`src/rtl/csr_pkg.sv`:
```
// rtl/csr_pkg.sv - CSR addresses, op encodings, cause codes and mstatus bit positions
package csr_pkg;

  localparam logic [11:0] CSR_MSTATUS       = 12'h300;
  localparam logic [11:0] CSR_MISA          = 12'h301;
  localparam logic [11:0] CSR_MIE           = 12'h304;
  localparam logic [11:0] CSR_MTVEC         = 12'h305;
  localparam logic [11:0] CSR_MSTATUSH      = 12'h310;
  localparam logic [11:0] CSR_MCOUNTINHIBIT = 12'h320;
  localparam logic [11:0] CSR_MSCRATCH      = 12'h340;
  localparam logic [11:0] CSR_MEPC          = 12'h341;
  localparam logic [11:0] CSR_MCAUSE        = 12'h342;
  localparam logic [11:0] CSR_MTVAL         = 12'h343;
  localparam logic [11:0] CSR_MIP           = 12'h344;
  localparam logic [11:0] CSR_MCYCLE        = 12'hB00;
  localparam logic [11:0] CSR_MINSTRET      = 12'hB02;
  localparam logic [11:0] CSR_MCYCLEH       = 12'hB80;
  localparam logic [11:0] CSR_MINSTRETH     = 12'hB82;
  localparam logic [11:0] CSR_CYCLE         = 12'hC00;
  localparam logic [11:0] CSR_INSTRET       = 12'hC02;
  localparam logic [11:0] CSR_CYCLEH        = 12'hC80;
  localparam logic [11:0] CSR_INSTRETH      = 12'hC82;
  localparam logic [11:0] CSR_MHARTID       = 12'hF14;

  typedef enum logic [1:0] {
    CSR_OP_NONE = 2'b00,
    CSR_OP_RW   = 2'b01,
    CSR_OP_RS   = 2'b10,
    CSR_OP_RC   = 2'b11
  } csr_op_e;

  localparam logic [4:0] IRQ_CAUSE_MSI = 5'd3;
  localparam logic [4:0] IRQ_CAUSE_MTI = 5'd7;
  localparam logic [4:0] IRQ_CAUSE_MEI = 5'd11;
  localparam int IRQ_LOCAL_BASE = 16;

  localparam int MSTATUS_MIE  = 3;
  localparam int MSTATUS_MPIE = 7;

  // Addresses 0xC00-0xFFF are read-only by encoding; misa is read-only here too.
  function automatic logic csr_is_ro(input logic [11:0] adr);
    return (adr[11:10] == 2'b11) || (adr == CSR_MISA);
  endfunction

endpackage

```
`src/rtl/csr_irq_arb.sv`:
```
// rtl/csr_irq_arb.sv - fixed-priority interrupt arbiter: MEI > MSI > MTI > local (highest index first)
module csr_irq_arb
  import csr_pkg::*;
#(
  parameter int NUM_LOCAL_IRQ = 4
) (
  input  logic                     i_gie,
  input  logic                     i_mei,
  input  logic                     i_msi,
  input  logic                     i_mti,
  input  logic [NUM_LOCAL_IRQ-1:0] i_local,
  output logic                     o_irq_req,
  output logic [4:0]               o_irq_cause
);

  // Later assignments override earlier ones, so lowest priority is evaluated first.
  always_comb begin
    o_irq_cause = '0;
    for (int i = 0; i < NUM_LOCAL_IRQ; i++) begin
      if (i_local[i]) o_irq_cause = 5'(IRQ_LOCAL_BASE + i);
    end
    if (i_mti) o_irq_cause = IRQ_CAUSE_MTI;
    if (i_msi) o_irq_cause = IRQ_CAUSE_MSI;
    if (i_mei) o_irq_cause = IRQ_CAUSE_MEI;
  end

  assign o_irq_req = i_gie && (i_mei || i_msi || i_mti || (|i_local));

endmodule

```
`src/rtl/csr_unit_mx.sv`:
```
// rtl/csr_unit_mx.sv - machine-mode CSR unit: Zicsr ops, trap stacking, counters, irq/vector logic
module csr_unit_mx
  import csr_pkg::*;
#(
  parameter int          NUM_LOCAL_IRQ = 4,
  parameter int          CNT_WIDTH     = 64,
  parameter bit          VECTORED_EN   = 1'b1,
  parameter logic [31:0] MISA_VALUE    = 32'h4000_0100,
  parameter logic [31:0] MTVEC_RESET   = 32'h0000_0000
) (
  input  logic                     clk,
  input  logic                     rst_n,
  input  logic                     i_csr_valid,
  input  logic [11:0]              i_csr_adr,
  input  logic [2:0]               i_csr_op,
  input  logic [4:0]               i_csr_uimm,
  input  logic [31:0]              i_csr_wsrc,
  output logic [31:0]              o_csr_rdata,
  output logic                     o_csr_illegal,
  input  logic                     i_exc_take,
  input  logic [3:0]               i_exc_cause,
  input  logic [31:0]              i_exc_tval,
  input  logic                     i_irq_take,
  input  logic [29:0]              i_trap_pc,
  input  logic                     i_mret,
  input  logic                     i_instret,
  input  logic                     i_ext_irq,
  input  logic                     i_sw_irq,
  input  logic                     i_tmr_irq,
  input  logic [NUM_LOCAL_IRQ-1:0] i_local_irq,
  output logic                     o_irq_req,
  output logic [4:0]               o_irq_cause,
  output logic [29:0]              o_trap_vector,
  output logic [29:0]              o_mepc_out
);

  localparam logic [31:0] MIE_MASK =
    32'h0000_0888 | 32'(((64'd1 << NUM_LOCAL_IRQ) - 64'd1) << IRQ_LOCAL_BASE);

  logic                 r_mstatus_mie, r_mstatus_mpie;
  logic [31:0]          r_mie, r_mtvec, r_mscratch, r_mcause, r_mtval, r_rdata;
  logic [29:0]          r_mepc;
  logic                 r_cy, r_ir;
  logic [CNT_WIDTH-1:0] r_mcycle, r_minstret;

  logic [31:0] w_mip, w_old, w_src, w_wdata;
  logic        w_known, w_wr, w_ill, w_we;
  csr_op_e     w_op;

  always_comb begin
    w_mip = '0;
    w_mip[11] = i_ext_irq;
    w_mip[7]  = i_tmr_irq;
    w_mip[3]  = i_sw_irq;
    w_mip[IRQ_LOCAL_BASE +: NUM_LOCAL_IRQ] = i_local_irq;
  end

  always_comb begin
    w_old   = '0;
    w_known = 1'b1;
    case (i_csr_adr)
      CSR_MSTATUS: begin
        w_old[12:11]        = 2'b11;
        w_old[MSTATUS_MPIE] = r_mstatus_mpie;
        w_old[MSTATUS_MIE]  = r_mstatus_mie;
      end
      CSR_MISA:                  w_old = MISA_VALUE;
      CSR_MIE:                   w_old = r_mie;
      CSR_MTVEC:                 w_old = r_mtvec;
      CSR_MSTATUSH, CSR_MHARTID: w_old = '0;
      CSR_MCOUNTINHIBIT: begin
        w_old[0] = r_cy;
        w_old[2] = r_ir;
      end
      CSR_MSCRATCH:                w_old = r_mscratch;
      CSR_MEPC:                    w_old = {r_mepc, 2'b00};
      CSR_MCAUSE:                  w_old = r_mcause;
      CSR_MTVAL:                   w_old = r_mtval;
      CSR_MIP:                     w_old = w_mip;
      CSR_MCYCLE, CSR_CYCLE:       w_old = r_mcycle[31:0];
      CSR_MCYCLEH, CSR_CYCLEH:     w_old = 32'(r_mcycle[CNT_WIDTH-1:32]);
      CSR_MINSTRET, CSR_INSTRET:   w_old = r_minstret[31:0];
      CSR_MINSTRETH, CSR_INSTRETH: w_old = 32'(r_minstret[CNT_WIDTH-1:32]);
      default:                     w_known = 1'b0;
    endcase
  end

  assign w_op  = csr_op_e'(i_csr_op[1:0]);
  assign w_src = i_csr_op[2] ? {27'b0, i_csr_uimm} : i_csr_wsrc;

  always_comb begin
    case (w_op)
      CSR_OP_RS: w_wdata = w_old | w_src;
      CSR_OP_RC: w_wdata = w_old & ~w_src;
      default:   w_wdata = w_src;
    endcase
  end

  // Set/clear with a zero source is a pure read, so it may target read-only CSRs.
  assign w_wr  = i_csr_valid && ((w_op == CSR_OP_RW) || ((w_op != CSR_OP_NONE) && (w_src != '0)));
  assign w_ill = i_csr_valid && (!w_known || (w_wr && csr_is_ro(i_csr_adr)));
  assign w_we  = w_wr && !w_ill && !i_exc_take && !i_irq_take && !i_mret;

  assign o_csr_illegal = w_ill;
  assign o_csr_rdata   = r_rdata;
  assign o_mepc_out    = r_mepc;

  csr_irq_arb #(.NUM_LOCAL_IRQ(NUM_LOCAL_IRQ)) u_irq_arb (
    .i_gie       (r_mstatus_mie),
    .i_mei       (i_ext_irq & r_mie[11]),
    .i_msi       (i_sw_irq & r_mie[3]),
    .i_mti       (i_tmr_irq & r_mie[7]),
    .i_local     (i_local_irq & r_mie[IRQ_LOCAL_BASE +: NUM_LOCAL_IRQ]),
    .o_irq_req   (o_irq_req),
    .o_irq_cause (o_irq_cause)
  );

  assign o_trap_vector = (!i_exc_take && (r_mtvec[1:0] == 2'b01))
                       ? r_mtvec[31:2] + 30'(o_irq_cause) : r_mtvec[31:2];

  always_ff @(posedge clk or negedge rst_n) begin
    if (!rst_n) begin
      r_mstatus_mie  <= 1'b0;
      r_mstatus_mpie <= 1'b0;
      r_mie          <= '0;
      r_mtvec        <= MTVEC_RESET;
      r_mscratch     <= '0;
      r_mepc         <= '0;
      r_mcause       <= '0;
      r_mtval        <= '0;
      r_cy           <= 1'b0;
      r_ir           <= 1'b0;
      r_rdata        <= '0;
    end else begin
      if (i_csr_valid) r_rdata <= w_old;
      if (i_exc_take || i_irq_take) begin
        r_mepc         <= i_trap_pc;
        r_mcause       <= i_exc_take ? {28'b0, i_exc_cause} : {1'b1, 26'b0, o_irq_cause};
        r_mtval        <= i_exc_take ? i_exc_tval : '0;
        r_mstatus_mpie <= r_mstatus_mie;
        r_mstatus_mie  <= 1'b0;
      end else if (i_mret) begin
        r_mstatus_mie  <= r_mstatus_mpie;
        r_mstatus_mpie <= 1'b1;
      end else if (w_we) begin
        case (i_csr_adr)
          CSR_MSTATUS: begin
            r_mstatus_mie  <= w_wdata[MSTATUS_MIE];
            r_mstatus_mpie <= w_wdata[MSTATUS_MPIE];
          end
          CSR_MIE:   r_mie <= w_wdata & MIE_MASK;
          CSR_MTVEC: r_mtvec <= {w_wdata[31:2],
                                 (VECTORED_EN && (w_wdata[1:0] == 2'b01)) ? 2'b01 : 2'b00};
          CSR_MCOUNTINHIBIT: begin
            r_cy <= w_wdata[0];
            r_ir <= w_wdata[2];
          end
          CSR_MSCRATCH: r_mscratch <= w_wdata;
          CSR_MEPC:     r_mepc <= w_wdata[31:2];
          CSR_MCAUSE:   r_mcause <= w_wdata;
          CSR_MTVAL:    r_mtval <= w_wdata;
          default: ;
        endcase
      end
    end
  end

  // A write to either half of a counter suppresses that counter's increment.
  always_ff @(posedge clk or negedge rst_n) begin
    if (!rst_n) begin
      r_mcycle   <= '0;
      r_minstret <= '0;
    end else begin
      if (w_we && (i_csr_adr == CSR_MCYCLE))
        r_mcycle[31:0] <= w_wdata;
      else if (w_we && (i_csr_adr == CSR_MCYCLEH))
        r_mcycle[CNT_WIDTH-1:32] <= w_wdata[CNT_WIDTH-33:0];
      else if (!r_cy)
        r_mcycle <= r_mcycle + CNT_WIDTH'(1);

      if (w_we && (i_csr_adr == CSR_MINSTRET))
        r_minstret[31:0] <= w_wdata;
      else if (w_we && (i_csr_adr == CSR_MINSTRETH))
        r_minstret[CNT_WIDTH-1:32] <= w_wdata[CNT_WIDTH-33:0];
      else if (i_instret && !r_ir)
        r_minstret <= r_minstret + CNT_WIDTH'(1);
    end
  end

endmodule
```
`config.mk`:
```
export PLATFORM = asap7
export DESIGN_NAME = csr_unit_mx
export DESIGN_NICKNAME = d
export VERILOG_FILES = /design/src/rtl/csr_pkg.sv /design/src/rtl/csr_irq_arb.sv /design/src/rtl/csr_unit_mx.sv
export SDC_FILE = /design/constraint.sdc
export NUM_CORES = 1
export LEC_CHECK = 0
export BUFFER_PORTS_ARGS = -buffer_cell BUFx2_ASAP7_75t_R
export CORE_UTILIZATION = 45
export CORNER = WC
export DETAILED_ROUTE_END_ITERATION = 12
export PLACE_DENSITY_LB_ADDON = 0.2
export SLEW_MARGIN = 10
export SYNTH_ARGS = -nofsm -noshare
export SYNTH_HDL_FRONTEND = slang
export SYNTH_HIERARCHICAL = 1
export SYNTH_MINIMUM_KEEP_SIZE = 0
export SYNTH_SLANG_ARGS = --single-unit
```
`constraint.sdc`:
```
# times in ps, capacitances in fF
create_clock -name clk -period 2780 [get_ports clk]
set_clock_uncertainty 20 [all_clocks]
set_input_delay 556 -clock clk [delete_from_list [all_inputs] [get_ports clk]]
set_output_delay 556 -clock clk [all_outputs]
set_load 0.5 [all_outputs]
```
==> run metrics, run 1 <==
post-DP HPWL 9001 microns; Inst Count DP 3085; Final #Nets 2994; top cell type's share of synthesized area 37.12%; TNS Setup 0 ps; Pleak 4123 nW; Worst EP arrival 1248 ps; Max-Cap Viols 0; area growth from synthesis to layout 9.997%; asr flop ratio synth 100.0%; M2 wire length 4048 microns; CP max stage cell OR5x1; post-DR wirelength/cell approximately 4 microns; crit-path cells BUFx2, INVx1, NOR2x1, OR3x1, OR3x1, AO22x1, AOI22x1, OA31x2, OR5x1, OR5x1, OR5x1, XNOR2x2, BUFx2; most frequent cells after synthesis 328 x DFFASRHQNx1, 217 x INVx1, 194 x OA21x2; RSZ-0062 raised after global routing no; Hold Fails Final Rpt 0; ANT nets after route 0; fraction of layout cells with a size suffix above 1 32.38%; CTS tree built; synth warn 33; FP Rows 100; largest stage delay on the critical path 124 ps; all-layer global routing usage 16.62%; post-layout min period 1824 ps; Reg2Reg Depth 7; Fmax 0.5482 GHz; CTS buffer count 21; clock latency on the worst-skew pair ~140 ps; number of diodes 0; GRT overflow 0; Seq/Total Area, Yosys 37.12%; maximum clock insertion buffer count 3; worst reg2reg startpoint r_minstret[0]; CP Max Fanout 9; area of the multi-input gates approximately 180 sq um; # DRC 0; Root Driver BUFx8; top-count cell post-synth DFFASRHQNx1; # fillers around 3900; worst-case vdd ir drop 0.8101 mV; kind of critical path input port to output pin; Die Span Y 29.28 microns; clock sinks 328; area leader, netlist DFFASRHQNx1; maximum number of pins on one net before global-route repair 83; Hold Path Depth 1; Initial Utilization a little under half; Finished Cell Area 368.5 sq um; Yosys reg bits 328; drt pass-1 iters 4; routability cong. 0.6797; routed vias/inst 9.491; global-route wire length before repair 17050 microns; syn avg cell area 0.1356 sq um; M3 wire length 5540 microns; synth unique cells 50; r2r endpoint r_minstret[62]; Worst Hold Endpoint o_csr_rdata[26]; Post-CTS Setup Inserts 0; H-tree levels 1; Die W 29.28 microns; placed inst area 358.4 sq um; final core occ between 50 and 60%; worst reg-to-reg setup slack 2021 ps; nature of the critical path endpoint output pin; Post-CTS Hold Fix Bufs 0; endpoints failing setup 0; max_slew headroom 11.70%; most used cell, CP OR5x1; CP top delay family simple AND/OR/NAND/NOR gates; Buf+Inv Stages, Crit Path 3; worst path required time 2204 ps; DRT iter0 DRCs 1139; power density cells between 500 and 600 nW/um^2; CP startpoint kind input port; Slew @ Worst Pin 282.6 ps; Clock transition at path regs roughly 26 ps; worst min path class register to register; number of global-route vias before repair about 24000; Ports roughly 230; cells after synthesis 2470; Max Transition Viols Final 0; status completed; start point of the worst hold path o_csr_rdata[26]; register cell area after layout around 120 sq um; predominant post-synthesis flop cell DFFASRHQNx1; IO buf count 230; routed wire length 12480 microns; Cell Count, Final, Fillers Out 3126; DR WL M4 2384 microns; synth top area cells DFFASRHQNx1 37%, OA21x2 5.9%, NAND2x1 5.0%; DR vias 29670; Std-Cell Core Area roughly 730 sq um; die area 857.6 sq um; period utilisation layout 65.61%; Mapped Area about 330 sq um; cts repair resizes 0
==> logic make-up (layout without fill, tap and decap cells) <==
kind of cell	after synthesis	count (layout)	share of synthesized area (%)
AO/OA/AOI/OAI	839	839	29.81
buffers and inverters	444	522	8.117
flip-flops	328	328	37.12
XOR/XNOR	48	48	2.298
AND/OR/NAND/NOR	806	806	22.47
adder cells (fa/ha/maj)	4	4	0.1784
other	1	328	0.01306
==> final cells by class <==
type / count / share of cell area (%)
tap: 251 / 1.986
clock buffer: 32 / 2.244
clock inverter: 5 / 0.2730
timing repair buffer: 267 / 5.484
tie: 328 / 3.893
sequential: 328 / 33.74
inverter: 218 / 2.600
multi-input combinational: 1697 / 49.78
==> worst reg2reg max path, stage delays in order (launching register included) <==
cell         delay, ps
DFFASRHQNx1        133
OR5x1               96
OR4x1               99
OR3x1               90
OR3x2              106
OR4x1               80
OR4x1               61
OA211x2             58
==> placed cells by master, fill, tap and decap left out, drive strengths merged, types with 2 or more instances in the layout <==
cell type	n
DFFASRHQN	328
TIEHI	328
BUF	299
INV	221
OA21	194
NAND2	192
AO21	172
OR3	152
OR4	91
OA211	86
OR2	80
NOR2	77
AND3	66
AND2	64
OA222	59
AOI21	58
AO32	53
OAI21	48
AO221	43
OR5	34
OA22	28
AO22	28
XOR2	26
XNOR2	22
OA33	22
OAI22	20
AND4	19
NAND3	19
AO31	7
AND5	7
NOR3	5
AO211	5
AOI22	4
OA31	4
MAJ	3
AOI211	3
OA221	2
AOI221	2
CKINVDC	2
==> how the worst max path moves through the flow <==
stage / from / end / cells past startpoint
6_report: i_ext_irq / o_trap_vector[27] / 13
5_1_grt: i_ext_irq / o_trap_vector[27] / 13
4_1_cts: i_ext_irq / o_trap_vector[27] / 13
3_5_place_dp: i_ext_irq / o_trap_vector[27] / 13
3_3_place_gp: i_ext_irq / o_trap_vector[27] / 13
2_1_floorplan: i_local_irq[3] / o_trap_vector[27] / 12
==> registers in the layout, indices dropped and copies added (netlist names), 7 cells and up <==
register / cells
r_mie: 7
r_mcycle: 64
r_minstret: 64
r_mtvec: 31
r_mcause: 32
r_mscratch: 32
r_mtval: 32
o_mepc_out: 30
o_csr_rdata: 32
==> through the flow <==
stage          power [W]  hold slack (ps)  setup slack (ps)
2_1_floorplan  0.0001109            59.43              1076
3_3_place_gp   0.0001229            65.98             975.4
3_5_place_dp   0.0001231            66.15             961.0
4_1_cts        0.0002131            65.96             960.6
5_1_grt        0.0002184            68.13             940.0
6_report       0.0002147            65.60             956.0
==> report_power, final <==
part / leakage [nW] / switching [W] / internal [W]
logic: 3120 / 0.0000198 / 0.0000118
clock network: 186 / 0.0000426 / 0.0000497
registers: 817 / 0.00000229 / 0.0000845
==> per-layer routing <==
| layer | track usage, % | part of all wire [%] | vias up |
|---|---|---|---|
| M4 | 9.357 | 19 | 316 |
| M1 | - | - | 9487 |
| M7 | 0.6990 | 0.48 | - |
| M2 | 38.43 | 32 | 16480 |
| M5 | 3.571 | 3.3 | 22 |
| M6 | 0.2141 | 0.27 | 10 |
| M3 | 30.52 | 44 | 3355 |
No activity file was read; power rests on OpenSTA's default activity.
==> run 2: changes to the inputs <==
==> constraint.sdc (replaced) <==
# times in ps, capacitances in fF
create_clock -name clk -period 1500 [get_ports clk]
set_clock_uncertainty 20 [all_clocks]
set_input_delay 300 -clock clk [delete_from_list [all_inputs] [get_ports clk]]
set_output_delay 300 -clock clk [all_outputs]
set_load 0.5 [all_outputs]
==> run 2 against run 1 <==
  * Die area unchanged
  * Clock-buffer cell count down 2
  * Total power up 80%
==> run metrics, run 2 (synthesis gave the netlist of run 1 again) <==
worst reg2reg startpoint r_minstret[1] (was r_minstret[0]); most used cell, CP OR5x1 (unchanged); Gate power share 15.9% (was 16.1%); Final #Nets 2993 (was 2994); post-layout min period approximately 1300 ps; r2r endpoint r_minstret[56] (was r_minstret[62]); maximum clock insertion buffer count 3 (unchanged); clock sinks 328 (unchanged); Reg power frac 41.9% (was 40.8%); Fmax 0.7629 GHz; routed wire length 12360 microns (was 12480 microns); Die W 29.28 microns (unchanged); Worst EP arrival 991 ps (was 1248 ps); placed inst area 358.7 sq um (was 358.4 sq um); die area 857.6 sq um (unchanged); all-layer global routing usage 16.48% (was 16.62%); # DRC 0 (unchanged); FP Rows 100 (unchanged); Pint 0.0002636 W (was 0.0001459 W); kind of critical path input port to output pin (unchanged); TNS Setup 0 ps (unchanged); IO buf count 230 (unchanged); status completed (unchanged); Pleak 4091 nW (was 4123 nW); Net Sw Frac 30.57% (was 30.12%); maximum number of pins on one net before global-route repair 70 (was 83); post-DR wirelength/cell 3.956 microns (was 3.992 microns); total power 0.0003856 W (was 0.0002147 W); Reg2Reg Depth 8 (was 7); Post-CTS Hold Fix Bufs 0 (unchanged); period utilisation layout 87.39%; DR WL M4 2482 microns (was 2384 microns); number of diodes 0 (unchanged); routed vias/inst 9.437 (was 9.491); power density cells 1051 nW/um^2 (was 582.7 nW/um^2); Std-Cell Core Area 734.8 sq um (unchanged); Buf+Inv Stages, Crit Path 3 (unchanged); Root Driver BUFx8 (unchanged); clock latency on the worst-skew pair 139 ps (about the same); Inst Count DP 3088 (was 3085); nature of the critical path endpoint output pin (unchanged); worst reg-to-reg setup slack 745 ps (was 2021 ps); Die Span Y 29.28 microns (unchanged); cts repair resizes 0 (unchanged); M3 wire length 5361 microns (was 5540 microns); Post-CTS Setup Inserts 0 (unchanged); CTS buffer count 21 (unchanged); Cell Count, Final, Fillers Out 3124 (was 3126); Max-Cap Viols 0 (unchanged); Stages on worst setup path 13 (unchanged); CP Max Fanout 9 (unchanged); M2 wire length 3923 microns (was 4048 microns); crit path from i_ext_irq (unchanged); largest stage delay on the critical path 125 ps (was 124 ps); crit path to o_trap_vector[27] (unchanged); worst path required time 1180 ps (was 2204 ps); Finished Cell Area 366.9 sq um (was 368.5 sq um); Hold Fails Final Rpt 0 (unchanged); most frequent cells in the layout 328 x DFFASRHQNx1, 328 x TIEHIx1, 262 x BUFx2 (was 328 x DFFASRHQNx1, 328 x TIEHIx1, 259 x BUFx2); DR vias 29480 (was 29670); CP top delay family simple AND/OR/NAND/NOR gates (unchanged); CP startpoint kind input port (unchanged); worst min path class register to register (unchanged); Top Registers r_mcycle x64, r_minstret x64 (unchanged); post-DP HPWL 9019 microns (was 9001 microns); crit-path cells BUFx2, INVx1, NOR2x1, OR3x1, OR3x1, AO22x1, AOI22x1, OA31x2, OR5x1, OR5x1, OR5x1, XNOR2x2, BUFx2 (unchanged); area growth from synthesis to layout 9.527% (was 9.997%); routability cong. 0.6886 (was 0.6797); max_slew headroom 10.85% (was 11.70%); Clock transition at path regs 22 ps (was 26 ps); CTS tree built (unchanged); number of global-route vias before repair 24460 (was 24400); DRT iter0 DRCs 1056 (was 1139); Ports 231 (unchanged); RSZ-0062 raised after global routing no (unchanged); GRT overflow 0 (unchanged); Net Switching 0.0001179 W (was 0.00006467 W); Slew @ Worst Pin 285.3 ps (was 282.6 ps); worst-case vdd ir drop 0.9264 mV (was 0.8101 mV); ANT nets after route 0 (unchanged); endpoints failing setup 0 (unchanged); global-route wire length before repair 16940 microns (was 17050 microns); power share of the clock group 42.2% (was 43.1%); H-tree levels 1 (unchanged); CP max stage cell OR5x1 (unchanged); Initial Utilization 45.59% (unchanged); fraction of layout cells with a size suffix above 1 32.34% (was 32.38%); Max Transition Viols Final 0 (unchanged); drt pass-1 iters 5 (was 4)
run 2: changes by cell type in the layout (fill, tap and decap cells not counted), moves of 2 or more:
cell / before / now
INVx3: 0 / 4
BUFx2: 259 / 262
BUFx6f: 3 / 0
BUFx8: 9 / 6
BUFx12: 2 / 0
BUFx3: 1 / 3
run 2: per-layer routing:
layer  vias up  part of all wire [%]  GRT usage (%)
M7           -                     0              0
M6           2                  0.16        0.09279
M5          14                   4.6          4.722
M4         406                    20          9.259
M3        3453                    43          29.94
M2       16120                    32          37.95
M1        9484                     -              -
run 2: worst min-delay path by stage:
| stage | start | to | slack, ps | cells past startpoint |
|---|---|---|---|---|
| after floorplan | r_mtval[25] | r_mtval[25] | 59 | 1 |
| after detailed placement | r_mtval[14] | r_mtval[14] | 67 | 1 |
| after global placement | r_mtval[14] | r_mtval[14] | 65 | 1 |
| after CTS | r_mtval[14] | r_mtval[14] | 66 | 1 |
| final | o_csr_rdata[26] | o_csr_rdata[26] | 67 | 1 |
| after global routing | o_csr_rdata[8] | o_csr_rdata[8] | 71 | 1 |
run 2: cell type report:
| cell class | instances | area (sq um) |
|---|---|---|
| fill | 3928 | 367.9 |
| multi-input combinational | 1697 | 183.4 |
| sequential | 328 | 124.3 |
| timing repair buffer | 266 | 19.67 |
| tie | 328 | 14.35 |
| inverter | 218 | 9.579 |
| clock buffer | 30 | 7.684 |
| tap | 251 | 7.319 |
| clock inverter | 6 | 0.5540 |
run 2: per-stage QoR:
| step | utilization [%] | setup slack [ps] | hold WS (ps) |
|---|---|---|---|
| after floorplan | - | 307.7 | 59.43 |
| after CTS | 49.93 | 190.2 | 66.47 |
| after global routing | 49.93 | 170.8 | 71.38 |
| final | 49.93 | 189.2 | 67.40 |
| after detailed placement | 48.81 | 191.7 | 66.70 |
| after global placement | 48.81 | 207.9 | 65.21 |
run 2: worst reg2reg max path: cells and delay by family (launching register included):
family / cells / stage delay, ps
flops: 1 / 125
simple gates: 7 / 537
compound gates: 1 / 32
run 2: power groups by stage:
stage	sequential [W]	clock [W]	combinational (W)
floorplan	0.000163	0	0.0000387
global placement	0.000165	0	0.0000595
detailed placement	0.000165	0	0.0000598
CTS	0.000162	0.000162	0.0000600
global route	0.000162	0.000168	0.0000634
finish	0.000162	0.000163	0.0000612
==> run 3: changes to the inputs <==
==> constraint.sdc (replaced) <==
# times in ps, capacitances in fF
create_clock -name clk -period 1440 [get_ports clk]
set_clock_uncertainty 20 [all_clocks]
set_input_delay 288 -clock clk [delete_from_list [all_inputs] [get_ports clk]]
set_output_delay 288 -clock clk [all_outputs]
set_load 0.5 [all_outputs]
==> run 3 against run 2 <==
  * Cell count barely moved
  * First-iteration DRC count is 16% lower
  * Clock power rose by 2%
  * Sequential share of layout area about the same
  * Total power increased by 3.4%
  * Critical endpoint unchanged
==> run metrics, run 3 (synthesis gave the netlist of run 1 again) <==
M3 GRT Util 29.61% (was 29.94%); worst path required time 1132 ps (was 1180 ps); Slew @ Worst Pin 268.7 ps (was 285.3 ps); number of global-route vias before repair 24220 (was 24460); H-tree levels 1 (unchanged); nature of the critical path endpoint output pin (unchanged); Finished Cell Area 366.6 sq um (was 366.9 sq um); routed wire length 12380 microns (was 12360 microns); Max-Cap Viols 0 (unchanged); area growth from synthesis to layout 9.440% (was 9.527%); cts repair resizes 0 (unchanged); FP Rows 100 (unchanged); Die W 29.28 microns (unchanged); DRT iter0 DRCs 888 (was 1056); routability cong. 0.6915 (was 0.6886); Std-Cell Core Area 734.8 sq um (unchanged); GR Util M2 37.51% (was 37.95%); routed vias/inst 9.575 (was 9.437); DR vias 29880 (was 29480); GRT overflow 0 (unchanged); final core occ 49.89% (was 49.93%); power density cells 1087 nW/um^2 (was 1051 nW/um^2); pre-CTS setup slack 157.2 ps (was 191.7 ps); max_slew headroom 16.04% (was 10.85%); Max Transition Viols Final 0 (unchanged); CTS tree built (unchanged); # DRC 0 (unchanged); Initial Utilization 45.59% (unchanged); Hold Fails Final Rpt 0 (unchanged); post-DP HPWL 9022 microns (was 9019 microns); # fillers 3796 (was 3928); Root Driver BUFx8 (unchanged); status completed (unchanged); Post-CTS Setup Inserts 0 (unchanged); Fmax 0.7760 GHz; Die Span Y 29.28 microns (unchanged); total power 0.0003987 W (was 0.0003856 W); worst min path class register to register (unchanged); IO buf count 230 (unchanged); clock sinks 328 (unchanged); maximum number of pins on one net before global-route repair 94 (was 70); RSZ-0062 raised after global routing no (unchanged); global-route wire length before repair 16910 microns (was 16940 microns); Post-CTS Hold Fix Bufs 0 (unchanged); CTS buffer count 21 (unchanged); ANT nets after route 0 (unchanged); Final #Nets 2990 (was 2993); kind of critical path input port to output pin (unchanged); Top Registers r_mcycle x64, r_minstret x64 (unchanged); clock latency on the worst-skew pair 136 ps (was 139 ps); TNS Setup 0 ps (unchanged); maximum clock insertion buffer count 3 (unchanged); CP startpoint kind input port (unchanged); endpoints failing setup 0 (unchanged); placed inst area 358.6 sq um (was 358.7 sq um); Ports 231 (unchanged); most used routing layer M2 (unchanged); fin worst setup slack 151.4 ps (was 189.2 ps); CP Max Fanout 9 (unchanged); post-layout min period 1289 ps; die area 857.6 sq um (unchanged); Pleak 4086 nW (was 4091 nW); number of diodes 0 (unchanged); M4 Usage GRT 9.714% (was 9.259%); fraction of layout cells with a size suffix above 1 32.26% (was 32.34%); most frequent cells in the layout 328 x DFFASRHQNx1, 328 x TIEHIx1, 261 x BUFx2 (was 328 x DFFASRHQNx1, 328 x TIEHIx1, 262 x BUFx2); all-layer global routing usage 16.46% (was 16.48%); Clock transition at path regs 23 ps (was 22 ps); Worst EP arrival 981 ps (was 991 ps); worst-case vdd ir drop 1.002 mV (was 0.9264 mV); drt pass-1 iters 5 (unchanged); period utilisation layout around 89%; post-DR wirelength/cell 3.968 microns (was 3.956 microns)
## run 3: cell types whose count changed in the layout (fill, tap and decap cells not counted)
cell	delta
INVx5	+1
INVx6	-1
BUFx6f	+1
BUFx2	-1
BUFx10	-2
BUFx3	-1
BUFx8	+1
BUFx5	+1
INVx3	-2
## run 3: through the flow
stage,std cells,hold WS (ps)
after floorplan,2797,59.43
after global placement,3085,65.27
after detailed placement,3085,65.30
after CTS,3121,65.08
after global routing,3121,68.58
final,3121,66.00
## run 3: path summary, 6_finish.rpt
check                                         end  depth (start not counted)  slack, ps     startpoint
worst max-delay path            o_trap_vector[27]                         13        151      i_ext_irq
worst min-delay path                  r_mtval[14]                          1         66    r_mtval[14]
worst max register to register     r_minstret[56]                          8        680  r_minstret[0]
worst min register to register        r_mtval[14]                          1         66    r_mtval[14]
max in group asynchronous           r_minstret[6]                          3        908          rst_n
min in group asynchronous             r_mtvec[27]                          1        147          rst_n
## run 3: layout make-up
class | count | area [sq um] | share of cell area (%)
Tap cell | 251 | 7.319 | 1.996
Inverter | 218 | 9.579 | 2.613
Sequential cell | 328 | 124.3 | 33.92
Multi-Input combinational cell | 1697 | 183.4 | 50.03
Tie cell | 328 | 14.35 | 3.913
Timing Repair Buffer | 263 | 19.55 | 5.333
Clock buffer | 32 | 7.669 | 2.092
Clock inverter | 4 | 0.3937 | 0.1074
## run 3: layer usage
metal	up-vias	part of all wire, %	routed length (microns)
M2	16380	31	3896
M5	34	4.4	550
M3	3555	43	5337
M4	423	20	2492
M6	10	0.35	43
M1	9479	-	-
M7	-	0.50	62
## run 3: report_power, final
part / internal (W) / total, W / switching (W)
sequential: 0.000163 / 0.000168 / 0.00000448
clock: 0.0000873 / 0.000167 / 0.0000792
combinational: 0.0000225 / 0.0000636 / 0.0000380
total: 0.000273 / 0.000399 / 0.000122
## run 3: worst max-delay path: stages
cell	delay, ps
BUFx2	19
INVx1	18
NOR2x1	55
OR3x1	52
OR3x1	55
AO22x1	52
AOI22x1	23
OA31x2	49
OR5x1	84
OR5x1	124
OR5x1	87
XNOR2x2	47
BUFx2	25
